<file path="src/rtl/rdid_spi_master.sv">
// SPI mode-0 master that issues one RDID (0x9F) command and captures the 24-bit JEDEC ID.
// Optional macro RDID_MISO_SYNC_EN: double-flop miso and sample it on sclk falling edges.
module rdid_spi_master #(
    parameter int unsigned CLK_DIV = 4
) (
    input  logic        clk,
    input  logic        reset,
    input  logic        start,
    input  logic        miso,
    output logic        cs_n,
    output logic        sclk,
    output logic        mosi,
    output logic [23:0] id_out,
    output logic        busy,
    output logic        done
);

    typedef enum logic [1:0] {
        IDLE,
        CMD,
        READ,
        HOLD
    } state_t;

    localparam logic [7:0] RDID_CMD = 8'h9F;
    localparam logic [7:0] DIV_LAST = 8'(CLK_DIV - 1);
    localparam logic [6:0] H_READ   = 7'd16;
    localparam logic [6:0] H_HOLD   = 7'd64;

    state_t      state_q, state_d;
    logic        cs_n_q, cs_n_d;
    logic        sclk_q, sclk_d;
    logic        mosi_q, mosi_d;
    logic        busy_q, busy_d;
    logic        done_q, done_d;
    logic [23:0] id_q, id_d;
    logic [7:0]  div_q, div_d;
    logic [6:0]  half_q, half_d;
    logic [7:0]  sr_q, sr_d;
    logic [23:0] cap_q, cap_d;

    logic        tick;
    logic [6:0]  hnext;
    logic        miso_smp;

`ifdef RDID_MISO_SYNC_EN
    // Synchronized data lags by two clocks, so it is taken at the falling edge ending each bit.
    localparam logic SAMPLE_ON_RISE = 1'b0;
    logic [1:0] sync_q;

    always_ff @(posedge clk) begin
        if (reset) begin
            sync_q <= 2'b00;
        end else begin
            sync_q <= {sync_q[0], miso};
        end
    end

    assign miso_smp = sync_q[1];
`else
    localparam logic SAMPLE_ON_RISE = 1'b1;
    assign miso_smp = miso;
`endif

    // Events (sclk edges) happen every CLK_DIV clocks; odd event numbers are rises.
    assign tick  = (div_q == DIV_LAST);
    assign hnext = half_q + 7'd1;

    always_comb begin
        state_d = state_q;
        cs_n_d  = cs_n_q;
        sclk_d  = sclk_q;
        mosi_d  = mosi_q;
        busy_d  = busy_q;
        done_d  = 1'b0;
        id_d    = id_q;
        div_d   = div_q;
        half_d  = half_q;
        sr_d    = sr_q;
        cap_d   = cap_q;

        unique case (state_q)
            IDLE: begin
                if (start) begin
                    state_d = CMD;
                    cs_n_d  = 1'b0;
                    busy_d  = 1'b1;
                    mosi_d  = RDID_CMD[7];
                    sr_d    = {RDID_CMD[6:0], 1'b0};
                    div_d   = 8'd0;
                    half_d  = 7'd0;
                end
            end
            CMD, READ: begin
                div_d = tick ? 8'd0 : div_q + 8'd1;
                if (tick) begin
                    half_d = hnext;
                    sclk_d = hnext[0];
                    if (state_q == READ && hnext[0] == SAMPLE_ON_RISE) begin
                        cap_d = {cap_q[22:0], miso_smp};
                    end
                    if (!hnext[0]) begin
                        // Shift register drains to zero, so mosi idles low after the command byte.
                        mosi_d = sr_q[7];
                        sr_d   = {sr_q[6:0], 1'b0};
                        if (hnext == H_READ) begin
                            state_d = READ;
                        end else if (hnext == H_HOLD) begin
                            state_d = HOLD;
                        end
                    end
                end
            end
            HOLD: begin
                div_d = tick ? 8'd0 : div_q + 8'd1;
                if (tick) begin
                    half_d  = hnext;
                    state_d = IDLE;
                    cs_n_d  = 1'b1;
                    busy_d  = 1'b0;
                    done_d  = 1'b1;
                    id_d    = cap_q;
                end
            end
            default: begin
                state_d = IDLE;
            end
        endcase
    end

    always_ff @(posedge clk) begin
        if (reset) begin
            state_q <= IDLE;
            cs_n_q  <= 1'b1;
            sclk_q  <= 1'b0;
            mosi_q  <= 1'b0;
            busy_q  <= 1'b0;
            done_q  <= 1'b0;
            id_q    <= 24'h000000;
        end else begin
            state_q <= state_d;
            cs_n_q  <= cs_n_d;
            sclk_q  <= sclk_d;
            mosi_q  <= mosi_d;
            busy_q  <= busy_d;
            done_q  <= done_d;
            id_q    <= id_d;
        end
    end

    // Datapath counters and shifters are always reloaded at transaction start.
    always_ff @(posedge clk) begin
        div_q  <= div_d;
        half_q <= half_d;
        sr_q   <= sr_d;
        cap_q  <= cap_d;
    end

    assign cs_n   = cs_n_q;
    assign sclk   = sclk_q;
    assign mosi   = mosi_q;
    assign busy   = busy_q;
    assign done   = done_q;
    assign id_out = id_q;

endmodule

</file>
<file path="config.mk">
export PLATFORM = asap7
export DESIGN_NAME = rdid_spi_master
export DESIGN_NICKNAME = d
export VERILOG_FILES = /design/src/rtl/rdid_spi_master.sv
export SDC_FILE = /design/constraint.sdc
export NUM_CORES = 1
export LEC_CHECK = 0
export BUFFER_PORTS_ARGS = -buffer_cell BUFx2_ASAP7_75t_R
export CORE_MARGIN = 1
export CORE_UTILIZATION = 24
export CORNER = TC
export DETAILED_ROUTE_END_ITERATION = 8
export PLACE_DENSITY = 0.41
export SYNTH_ARGS = -nofsm -noshare
export SYNTH_HDL_FRONTEND = slang
export SYNTH_SLANG_ARGS = --single-unit
</file>
<file path="constraint.sdc">
# times in ps, capacitances in fF
create_clock -name clk -period 300 [get_ports clk]
set_clock_uncertainty 10 [all_clocks]
set_input_delay 15 -clock clk [delete_from_list [all_inputs] [get_ports clk]]
set_output_delay 15 -clock clk [all_outputs]
set_load 2 [all_outputs]
</file>
; ---- Word-level counts from Yosys, hierarchy flattened
; Index checks and enable logic that the tools add are counted.
; Widths: inputs -> output; s select.
[word_totals]
ff_bits = 78
input_bits = 4
[op_classes]
addsub = 2
eq_ne = 12
mux = 27
n_bitwise = 1
n_reduce_logical = 14
[op_table]
columns = cell, count
row1 = $mux 8, 5
row2 = $pmux 8 s2, 2
row3 = $mux 7, 2
row4 = $pmux 7 s2, 1
row5 = $mux 2, 6
row6 = $add 8x1->8 const B, 1
row7 = $eq 8x2->1 const B, 1
row8 = $ne 2x2->1 const B, 4
row9 = $add 7x1->7 const B, 1
row10 = $eq 7x5->1 const B, 1
row11 = $eq 7x7->1 const B, 1
row12 = $mux 1, 7
row13 = $pmux 1 s2, 3
row14 = $pmux 2 s3, 1
row15 = $reduce_and 2->1, 3
row16 = $reduce_and 3->1, 2
row17 = $reduce_and 5->1, 1
row18 = $eq 2x2->1 const B, 2
row19 = $reduce_and 4->1, 1
row20 = $reduce_bool 2->1, 2
row21 = $reduce_or 2->1, 2
row22 = $ne 3x3->1 const B, 1
row23 = $reduce_or 3->1, 1
row24 = $eq 2x1->1 const B, 1
row25 = other kinds (4), 4

; ---- Longest topological paths before layout
; Gate-level depths: netlist of the first run.
[depth]
depth_word = 7
ltp_mapped = 6

; ---- Worst setup path after synthesis of the first run
; No wires, ideal clock.
[synth_path]
kind = reg-to-reg
from = register div_q[4]
to = register id_q[13], in the netlist id_out[13]
setup_time_ps = 20.4
arrival_ps = 248.3
slack_ps = 21.2
stages_incl_launch_ff = 7
period_less_slack_ps = 278.8
path_cell_list = DFFHQNx1 -> AND5x2 -> NAND3x1 -> OR4x1 -> BUFx3 -> BUFx4f -> OAI22x1
[synth_via]
elab_chain_cells = 2
[synth_lines]
columns = item, line_no
row1 = from (decl), 37  ; logic [7:0] div_q, div_d;
row2 = from (signal assigned), 153  ; div_q <= div_d;
row3 = $eq 8x2->1, 66  ; assign tick = (div_q == DIV_LAST);
row4 = $reduce_and 2->1 (no line), -
row5 = to (signal assigned), 147  ; id_q <= id_d;
row6 = to (decl), 36  ; logic [23:0] id_q, id_d;
; No other way between the ends.
; A chain may end at the register's enable or synchronous reset.

; ---- Worst setup path in the final report of the first run
[layout_path]
from = register div_q[3]
to = register cap_q[0]
[layout_via]
elab_chain_cells = 2
[layout_lines]
columns = item, line_no
row1 = $eq 8x2->1, 66
row2 = $reduce_and 3->1 (no line), -
row3 = to (signal assigned), 156  ; cap_q <= cap_d;
row4 = to (decl), 40  ; logic [23:0] cap_q, cap_d;
; No other way between the ends.

==> results.py, run 1 <==
metrics = {
    "global_route": {
        "groute.usage.overall_pct": 3.89,
        "grt.overflow.total": 0,
        "grt_start_max_net_pins": 27,
        "grt_pass1_wl_um": 1220,
        "first_global_vias": 2626,
    },
    "logic_synthesis": {
        "synth.lib_cells_used.distinct": 31,
        "synth_top_cell_by_area": "DFFHQNx1_ASAP7_75t_R",
        "ys_ff_latch": 77,
        "synth.yosys.seq_area_share_pct": 49.7,
        "post_synth_main_area_contributors": "DFFHQNx1_ASAP7_75t_R (50%), OAI22x1_ASAP7_75t_R (9.4%), AOI21x1_ASAP7_75t_R (8.3%)",
        "synth.top_cell.area_share_pct": 49.7,
        "commonest_cells_in_the_synthesized_netlist": "DFFHQNx1_ASAP7_75t_R (77), INVx1_ASAP7_75t_R (42), AOI21x1_ASAP7_75t_R (32)",
        "mappedNetlistArea_um2": 45.2,
        "asyncSetResetFlopFracSynth_pct": 0,
        "ys.flop_type": "DFFHQNx1_ASAP7_75t_R",
        "avgSynthCellArea_um2": 0.146,
        "postSynthNetCount": 313,
        "synth.yosys.warnings": 1,
        "post_synth_inst_count": 309,
        "post-synth-top-count-cell": "DFFHQNx1_ASAP7_75t_R",
    },
    "floorplanning": {
        "fp-row-count": 50,
        "placeableCoreArea_um2": 184,
        "initial_core_util_pct": 24.5,
        "die_width_um": 15.7,
        "floorplan.die_area_um2": 247,
        "boundaryPins": 33,
        "floorplan.die.height_um": 15.7,
    },
    "place": {
        "place_hpwl_um": 525,
        "detailed_place.area_um2": 50.5,
        "gp_routability_congestion": 0.533,
        "buffer_ports.inserted": 32,
        "pre_cts_slack_ps": 25.7,
    },
    "routing": {
        "detail_route.wirelength.m2_um": 311,
        "drcViolationCount": 0,
        "drt_pass1_iterations": 2,
        "maxUsedRoutingLayer": "M5",
        "routed-via-count": 2640,
        "detail_route.iter0.violations": 41,
        "drt-total-wl_um": 729,
        "postRouteAntennaNets": 0,
        "post_drt_wl_per_cell_um": 1.57,
        "total_length_of_routed_m3_wires_um": 350,
        "routed-wl-m4_um": 47,
        "via_per_inst": 5.68,
    },
    "sta": {
        "period_minus_slack_ps": 288,
        "fin_crit_sh_pct": 95.9,
        "worst-slew-pin-transition_ps": 68.9,
        "finalSetupViolations": 0,
        "setup_slack_ps": 12.4,
        "max_fclk_mhz": 3480,
        "timing_max_transition_violations_final": 0,
        "rsz0062_at_grt": "no",
        "max-slew-margin-rel_pct": 78.5,
        "timing.final.hold_violations": 0,
        "fin_tns_setup_ps": 0,
    },
    "pwr": {
        "power.density_cell_area_nw_per_um2": 12200,
        "total_leakage_power_nw": 51.4,
        "post-layout-total-power_mw": 0.649,
        "gate_power_share_pct": 11.5,
        "power.share.switching_pct": 25.1,
        "pwr-share-seq_pct": 51.3,
        "internal-power_mw": 0.486,
        "clock_power_share_pct": 37.1,
        "switching_power_mw": 0.163,
        "worst_ir_drop_vdd_mv": 3.14,
    },
    "worst_setup_path": {
        "required_ps": 352,
        "worst_setup_path_end_kind": "register",
        "maximum_fanout_along_the_worst_path": 10,
        "setup.worst_path.start_class": "register",
        "path_class": "reg -> reg",
        "timing.critical_path.arrival_ps": 340,
    },
    "clocking": {
        "clock_tree.buffer_depth": 2,
        "cts_setup_buffers": 0,
        "tritoncts": "built",
        "clkSinkCount": 77,
        "number_of_buffers_created_by_cts": 9,
        "cts_root_buf": "BUFx4_ASAP7_75t_R",
        "h-tree-depth": 3,
        "worst_skew_pair.late_latency_ps": 64,
        "worst_setup_hold_path_clk_slew_ps": 24,
        "cts_hold_repair.buffers": 9,
        "cts_resized": 0,
    },
    "final_layout": {
        "num_antenna_cells": 0,
        "post-route-cell-area_um2": 53.3,
        "synthToLayoutAreaGrowth_pct": 18.0,
        "fin_nets": 365,
        "final_layout_size_suffix_gt1_share_pct": 32.6,
    },
    "run_status": {
        "outcome": "finished clean",
    },
    "worst_hold_path": {
        "hold_path.class": "in -> reg",
    },
    "run": {
        "cap_violations": 0,
    },
}
## critical path, stage by stage (launching register included)
cell                  delay [ps]
DFFHQNx1_ASAP7_75t_R          63
AND5x2_ASAP7_75t_R            45
AND3x2_ASAP7_75t_R            32
AND4x2_ASAP7_75t_R            51
BUFx6f_ASAP7_75t_R            28
NOR2x1_ASAP7_75t_R            10
AO21x2_ASAP7_75t_R            26
BUFx2_ASAP7_75t_R             18
## registers in the layout (all words and copies together), names as in the netlist
register and cells:
cs_n 1, done 1, sr_q 7, half_q 7
busy 1, state_q 2, id_out 24, div_q 8
cap_q 24, sclk 1, mosi 1
## through the flow
step                std cells  hold slack (ps)  utilization, %
detailed placement        441             30.3            27.4
floorplan                 309             16.4               -
finish                    465             8.71            28.9
global placement          441             30.0            27.4
CTS                       465             6.69            28.9
global route              465             7.01            28.9
## logic make-up (layout without fill, tap and decap cells)
kind of cell | count (synthesis) | count (layout) | share of synthesized area (%)
AO/OA/AOI/OAI | 98 | 98 | 26.5
XOR/XNOR | 2 | 2 | 0.710
buffers and inverters | 58 | 114 | 7.81
flip-flops | 77 | 77 | 49.7
AND/OR/NAND/NOR | 74 | 74 | 15.3
## area by class of cell
type | count | area [um2]
clock buffers | 12 | 1.91
clock inverters | 3 | 0.262
fillers | 844 | 131
inverters | 42 | 1.84
multi-input cells | 174 | 19.2
flip-flops and latches | 77 | 22.5
well taps | 100 | 2.92
repair buffers | 57 | 4.74
## worst paths after layout
path              cells past startpoint                     to  slack (ps)              startpoint
hold reg to reg                       1  sr_q[1]$_SDFFCE_PN1P_          41   sr_q[1]$_SDFFCE_PN1P_
setup / recovery                      7     cap_q[0]$_DFFE_PP_          12  div_q[3]$_SDFFCE_PP0P_
hold / removal                        4  sr_q[1]$_SDFFCE_PN1P_           9                   start
setup reg to reg                      7     cap_q[0]$_DFFE_PP_          12  div_q[3]$_SDFFCE_PP0P_
## metal layers
metal / global-route usage (%) / up-vias
M1: - / 1150
M2: 8.16 / 1398
M3: 7.60 / 73
M4: 1.87 / 19
M5: 1.41 / 0
M6: 0 / 0
M7: 0 / -
## cells in the final DEF, fill, tap and decap left out, drive strengths merged, types with 2 or more instances in the layout
master,n
OA21,7
NOR2,9
NAND2,5
AO21,15
OR3,5
AND3,10
AND2,29
OR4,6
OAI22,29
OR2,5
AND4,2
DFFHQN,77
OAI21,9
INV,45
XOR2,2
AND5,2
AO221,2
AOI21,32
BUF,69
## power by group through the flow
stage	combinational [mW]	clock [mW]	sequential (mW)
final	0.0750	0.241	0.333
after global routing	0.0791	0.256	0.334
after CTS	0.0757	0.247	0.333
after detailed placement	0.0736	0	0.346
after global placement	0.0737	0	0.346
after floorplan	0.0587	0	0.344
(Power assumes the default switching activity.)
==> inputs of run 2 (changes only) <==
==> constraint.sdc (replaced) <==
# times in ps, capacitances in fF
create_clock -name clk -period 300 [get_ports clk]
set_clock_uncertainty 10 [all_clocks]
set_input_delay 45 -clock clk [delete_from_list [all_inputs] [get_ports clk]]
set_output_delay 45 -clock clk [all_outputs]
set_load 2 [all_outputs]
==> run 2 against run 1 <==
Compared with the run above: utilization shrank 0.28 points; final cell count shrank 1.5%; die area is the same; largest power group unchanged; clock power is essentially flat; first-iteration DRC count shrank 4.9%; register-to-register slack gained 16 ps; final area shrank 0.96%; combinational power shrank 2%; critical endpoint is now sr_q[2]$_SDFFCE_PN1P_.
==> results.py, run 2 (synthesis gave the netlist of run 1 again) <==
metrics = {
    "global_route": {
        "grt_pass1_wl_um": 1210,
        "first_global_vias": 2585,
        "grt.overflow.total": 0,
        "grt_start_max_net_pins": 27,
        "groute.usage.overall_pct": 3.85,
    },
    "routing": {
        "postRouteAntennaNets": 0,
        "via_per_inst": 5.70,
        "routed-via-count": 2611,
        "post_drt_wl_per_cell_um": 1.58,
        "drcViolationCount": 0,
        "drt_pass1_iterations": 2,
        "drt-total-wl_um": 723,
        "detail_route.iter0.violations": 39,
    },
    "worst_setup_path": {
        "crit_family": "simple AND/OR/NAND/NOR gates",
        "path_class": "reg -> reg",
        "setup.worst_path.start_class": "register",
        "worst_setup_path_end_kind": "register",
        "cell_chain_critical_path": "XOR2x2 -> AND5x1 -> OR2x2 -> AND3x1 -> AOI21x1",
        "cpPeakStageDelay_ps": 77,
        "maximum_fanout_along_the_worst_path": 6,
        "worst-path-buf-inv": 0,
        "required_ps": 348,
        "timing.critical_path.arrival_ps": 319,
        "crit_slowest_cell": "DFFHQNx1_ASAP7_75t_R",
    },
    "floorplanning": {
        "initial_core_util_pct": 24.5,
        "die_width_um": 15.7,
        "boundaryPins": 33,
        "fp-row-count": 50,
        "floorplan.die.height_um": 15.7,
        "placeableCoreArea_um2": 184,
        "floorplan.die_area_um2": 247,
    },
    "clocking": {
        "cts_root_buf": "BUFx4_ASAP7_75t_R",
        "h-tree-depth": 3,
        "worst_skew_pair.late_latency_ps": 64,
        "worst_setup_hold_path_clk_slew_ps": 24,
        "tritoncts": "built",
        "clkSinkCount": 77,
        "clock_tree.buffer_depth": 2,
        "number_of_buffers_created_by_cts": 9,
        "cts_setup_buffers": 0,
    },
    "pwr": {
        "gate_power_share_pct": 11.3,
        "total_leakage_power_nw": 50.8,
        "worst_ir_drop_vdd_mv": 3.14,
        "clock_power_share_pct": 37.2,
        "internal-power_mw": 0.485,
        "switching_power_mw": 0.163,
        "power.density_cell_area_nw_per_um2": 12300,
        "pwr-share-seq_pct": 51.4,
        "power.share.switching_pct": 25.1,
    },
    "sta": {
        "rsz0062_at_grt": "no",
        "max-slew-margin-rel_pct": 73.0,
        "timing.final.hold_violations": 0,
        "timing_max_transition_violations_final": 0,
        "fin_crit_sh_pct": 90.6,
        "hold_slack_ps": 5.56,
        "finalSetupViolations": 0,
        "period_minus_slack_ps": 272,
        "worst-slew-pin-transition_ps": 86.4,
        "max_fclk_mhz": 3680,
        "fin_tns_setup_ps": 0,
    },
    "run": {
        "cap_violations": 0,
    },
    "final_layout": {
        "leading_cell_type_in_the_layout_fill_and_taps_excluded": "DFFHQNx1_ASAP7_75t_R",
        "final_layout_size_suffix_gt1_share_pct": 31.3,
        "final_cell_mix": "DFFHQNx1_ASAP7_75t_R (77), INVx1_ASAP7_75t_R (42), BUFx2_ASAP7_75t_R (34), AOI21x1_ASAP7_75t_R (32)",
        "num_antenna_cells": 0,
        "synthToLayoutAreaGrowth_pct": 16.9,
        "fin_nets": 358,
    },
    "run_status": {
        "outcome": "finished clean",
    },
    "place": {
        "buffer_ports.inserted": 32,
        "place_hpwl_um": 525,
        "gp_routability_congestion": 0.533,
    },
    "worst_hold_path": {
        "hold_path.class": "in -> reg",
    },
}
-- run 2: cell count changes in the layout (fill, tap and decap cells not counted) --
cell and delta:
BUFx2_ASAP7_75t_R -7
-- run 2: area by class of cell --
cell class	count	area (um2)
fill	835	132
sequential	77	22.5
inverter	42	1.84
clock buffer	12	1.91
timing repair buffer	50	4.23
tap	100	2.92
clock inverter	3	0.262
multi-input combinational	174	19.2
-- run 2: power groups by stage --
| stage | Clock [mW] | Sequential, mW | Combinational (mW) |
|---|---|---|---|
| floorplan | 0 | 0.344 | 0.0587 |
| global placement | 0 | 0.346 | 0.0737 |
| detailed placement | 0 | 0.346 | 0.0736 |
| CTS | 0.247 | 0.333 | 0.0741 |
| global route | 0.256 | 0.334 | 0.0774 |
| finish | 0.241 | 0.333 | 0.0735 |
-- run 2: stage by stage --
stage | total power, mW | utilization (%) | setup WS [ps] | cells | cell area (um2)
3_3_place_gp | 0.420 | 27.4 | 27.8 | 441 | 50.5
6_report | 0.648 | 28.6 | 28.3 | 458 | 52.8
5_1_grt | 0.667 | 28.6 | 20.4 | 458 | 52.8
2_1_floorplan | 0.403 | - | 21.2 | 309 | 45.2
4_1_cts | 0.654 | 28.6 | 25.6 | 458 | 52.8
3_5_place_dp | 0.420 | 27.4 | 25.7 | 441 | 50.5
-- run 2: final timing paths --
path                                 from                      end  slack (ps)  cells after the start
setup / recovery  state_q[0]$_SDFFE_PP0P_    sr_q[2]$_SDFFCE_PN1P_          28                      5
hold / removal                      reset  state_q[1]$_SDFFE_PP0P_           6                      3
setup reg to reg  state_q[0]$_SDFFE_PP0P_    sr_q[2]$_SDFFCE_PN1P_          28                      5
hold reg to reg     sr_q[1]$_SDFFCE_PN1P_    sr_q[1]$_SDFFCE_PN1P_          41                      1
-- run 2: timing repair --
| action | 4_1_cts | 5_1_grt |
|---|---|---|
| resized for setup | 0 | 0 |
| hold endpoints to repair | 4 | 0 |
| hold buffers | 2 | 0 |
| endpoints found under the setup margin | 0 | 0 |
-- run 2: routing by layer --
layer	global-route usage [%]	vias up	wire length [um]
M3	7.44	73	346
M2	8.13	1383	308
M4	1.88	19	48
M7	0	-	0
M1	-	1136	-
M5	1.41	0	19
M6	0	0	0
-- run 2: worst reg2reg max path, stage by stage (launching register included) --
cell and delay, ps:
DFFHQNx1_ASAP7_75t_R 77, XOR2x2_ASAP7_75t_R 47, AND5x1_ASAP7_75t_R 55, OR2x2_ASAP7_75t_R 38
AND3x1_ASAP7_75t_R 30, AOI21x1_ASAP7_75t_R 10
==> inputs of run 3 (changes only) <==
--- a/config.mk
+++ b/config.mk
@@ -7,10 +7,10 @@
 export LEC_CHECK = 0
 export BUFFER_PORTS_ARGS = -buffer_cell BUFx2_ASAP7_75t_R
 export CORE_MARGIN = 1
-export CORE_UTILIZATION = 24
+export CORE_UTILIZATION = 59
 export CORNER = TC
 export DETAILED_ROUTE_END_ITERATION = 8
-export PLACE_DENSITY = 0.41
+export PLACE_DENSITY = 0.81
 export SYNTH_ARGS = -nofsm -noshare
 export SYNTH_HDL_FRONTEND = slang
 export SYNTH_SLANG_ARGS = --single-unit
==> run 3 against run 2 <==
Compared with the run above: hold slack gained 8.0 ps; power shrank 2.3%; utilization grew 40 points; clock power shrank 3%; worst setup slack lost 9.1 ps; die area shrank 53%; sequential power is essentially flat.
==> results.py, run 3 (synthesis gave the netlist of run 1 again) <==
metrics = {
    "run_status": {
        "outcome": "finished clean",
    },
    "sta": {
        "fin_tns_setup_ps": 0,
        "max-slew-margin-rel_pct": 74.2,
        "worst-slew-pin-transition_ps": 82.4,
        "fin_crit_sh_pct": 93.6,
        "timing_max_transition_violations_final": 0,
        "period_minus_slack_ps": 281,
        "rsz0062_at_grt": "no",
        "finalSetupViolations": 0,
        "timing.final.hold_violations": 0,
        "max_fclk_mhz": 3560,
    },
    "routing": {
        "routed-via-count": 2686,
        "drt-total-wl_um": 634,
        "drt_pass1_iterations": 4,
        "via_per_inst": 6.36,
        "postRouteAntennaNets": 0,
        "drcViolationCount": 0,
        "detail_route.iter0.violations": 83,
        "post_drt_wl_per_cell_um": 1.50,
    },
    "floorplanning": {
        "fp-row-count": 32,
        "boundaryPins": 33,
        "die_width_um": 10.8,
        "placeableCoreArea_um2": 75.1,
        "floorplan.die_area_um2": 116,
        "initial_core_util_pct": 60.2,
        "floorplan.die.height_um": 10.8,
    },
    "place": {
        "gp_routability_congestion": 0.495,
        "dp.cells": 399,
        "place_hpwl_um": 450,
        "buffer_ports.inserted": 32,
    },
    "worst_setup_path": {
        "path_class": "reg -> reg",
        "timing.critical_path.arrival_ps": 334,
        "maximum_fanout_along_the_worst_path": 12,
        "required_ps": 353,
        "setup.worst_path.start_class": "register",
        "worst_setup_path_end_kind": "register",
    },
    "final_layout": {
        "fillerInstances": 390,
        "leading_cell_type_in_the_layout_fill_and_taps_excluded": "DFFHQNx1_ASAP7_75t_R",
        "final_layout_size_suffix_gt1_share_pct": 31.0,
        "fin_nets": 357,
        "num_antenna_cells": 0,
        "final-seq-area_um2": 22.5,
        "final_cell_mix": "DFFHQNx1_ASAP7_75t_R (77), BUFx2_ASAP7_75t_R (47), INVx1_ASAP7_75t_R (42), AOI21x1_ASAP7_75t_R (32)",
        "synthToLayoutAreaGrowth_pct": 13.7,
        "total_area_of_multi_input_combinational_cells_um2": 19.3,
        "post_layout_nonfiller_instances": 422,
    },
    "clocking": {
        "h-tree-depth": 3,
        "worst_setup_hold_path_clk_slew_ps": 42,
        "worst_skew_pair.late_latency_ps": 66,
        "cts_setup_buffers": 0,
        "cts_root_buf": "BUFx2_ASAP7_75t_R",
        "cts_resized": 0,
        "clock_tree.buffer_depth": 2,
        "clkSinkCount": 77,
        "tritoncts": "built",
        "number_of_buffers_created_by_cts": 9,
    },
    "worst_hold_path": {
        "hold_path.class": "in -> reg",
    },
    "global_route": {
        "grt.overflow.total": 0,
        "grt_pass1_wl_um": 1070,
        "grt_start_max_net_pins": 27,
        "first_global_vias": 2512,
        "groute.usage.overall_pct": 7.16,
    },
    "run": {
        "cap_violations": 0,
    },
    "pwr": {
        "total_leakage_power_nw": 49.5,
        "worst_ir_drop_vdd_mv": 4.48,
        "power.density_cell_area_nw_per_um2": 12300,
    },
}
[run 3: metal layers]
metal	global-route usage [%]	routed length, um
M7	0	0
M6	0	0
M5	2.42	19
M4	3.08	48
M3	13.8	310
M2	15.9	256
[run 3: path summary, 6_finish.rpt]
check,from,end,slack [ps],cells after the start
max,div_q[1]$_SDFFCE_PP0P_,cap_q[9]$_DFFE_PP_,19,5
min,start,div_q[7]$_SDFFCE_PP0P_,14,4
max reg2reg,div_q[1]$_SDFFCE_PP0P_,cap_q[9]$_DFFE_PP_,19,5
min reg2reg,sr_q[4]$_SDFFCE_PN1P_,sr_q[4]$_SDFFCE_PN1P_,41,1
[run 3: critical path, stage by stage (launching register included)]
cell                  delay, ps
DFFHQNx1_ASAP7_75t_R         73
NOR2x1_ASAP7_75t_R           37
AND3x2_ASAP7_75t_R           47
AND4x1_ASAP7_75t_R           65
AND2x2_ASAP7_75t_R           35
AOI21x1_ASAP7_75t_R           9
[run 3: cell type report]
type                       instances  share of cell area [%]
timing repair buffer              48                    7.43
tap                               64                    3.63
multi-input combinational        175                    37.6
inverter                          42                    3.57
clock inverter                     4                   0.737
sequential                        77                    43.7
clock buffer                      12                    3.37
[run 3: report_power, final]
| part | switching (mW) | leakage (nW) | internal [mW] |
|---|---|---|---|
| Sequential | 0.0142 | 16.7 | 0.319 |
| Clock | 0.115 | 2.81 | 0.117 |
| Combinational | 0.0375 | 30.0 | 0.0293 |
[run 3: per-stage QoR]
step	total power, mW	hold WS (ps)	area (um2)	utilization (%)	setup slack [ps]
after floorplan	0.403	40.0	45.2	-	21.2
final	0.633	13.6	51.4	68.4	19.2
after global routing	0.647	9.24	51.4	68.4	10.2
after detailed placement	0.412	42.4	48.8	64.9	14.3
after global placement	0.411	41.5	48.8	64.9	17.6
after CTS	0.632	2.19	51.2	68.2	9.56
[run 3: what timing repair did]
item                                   CTS  global route
setup endpoints to repair                0            10
endpoints found under the hold margin    5             1
hold buffers                             5             1
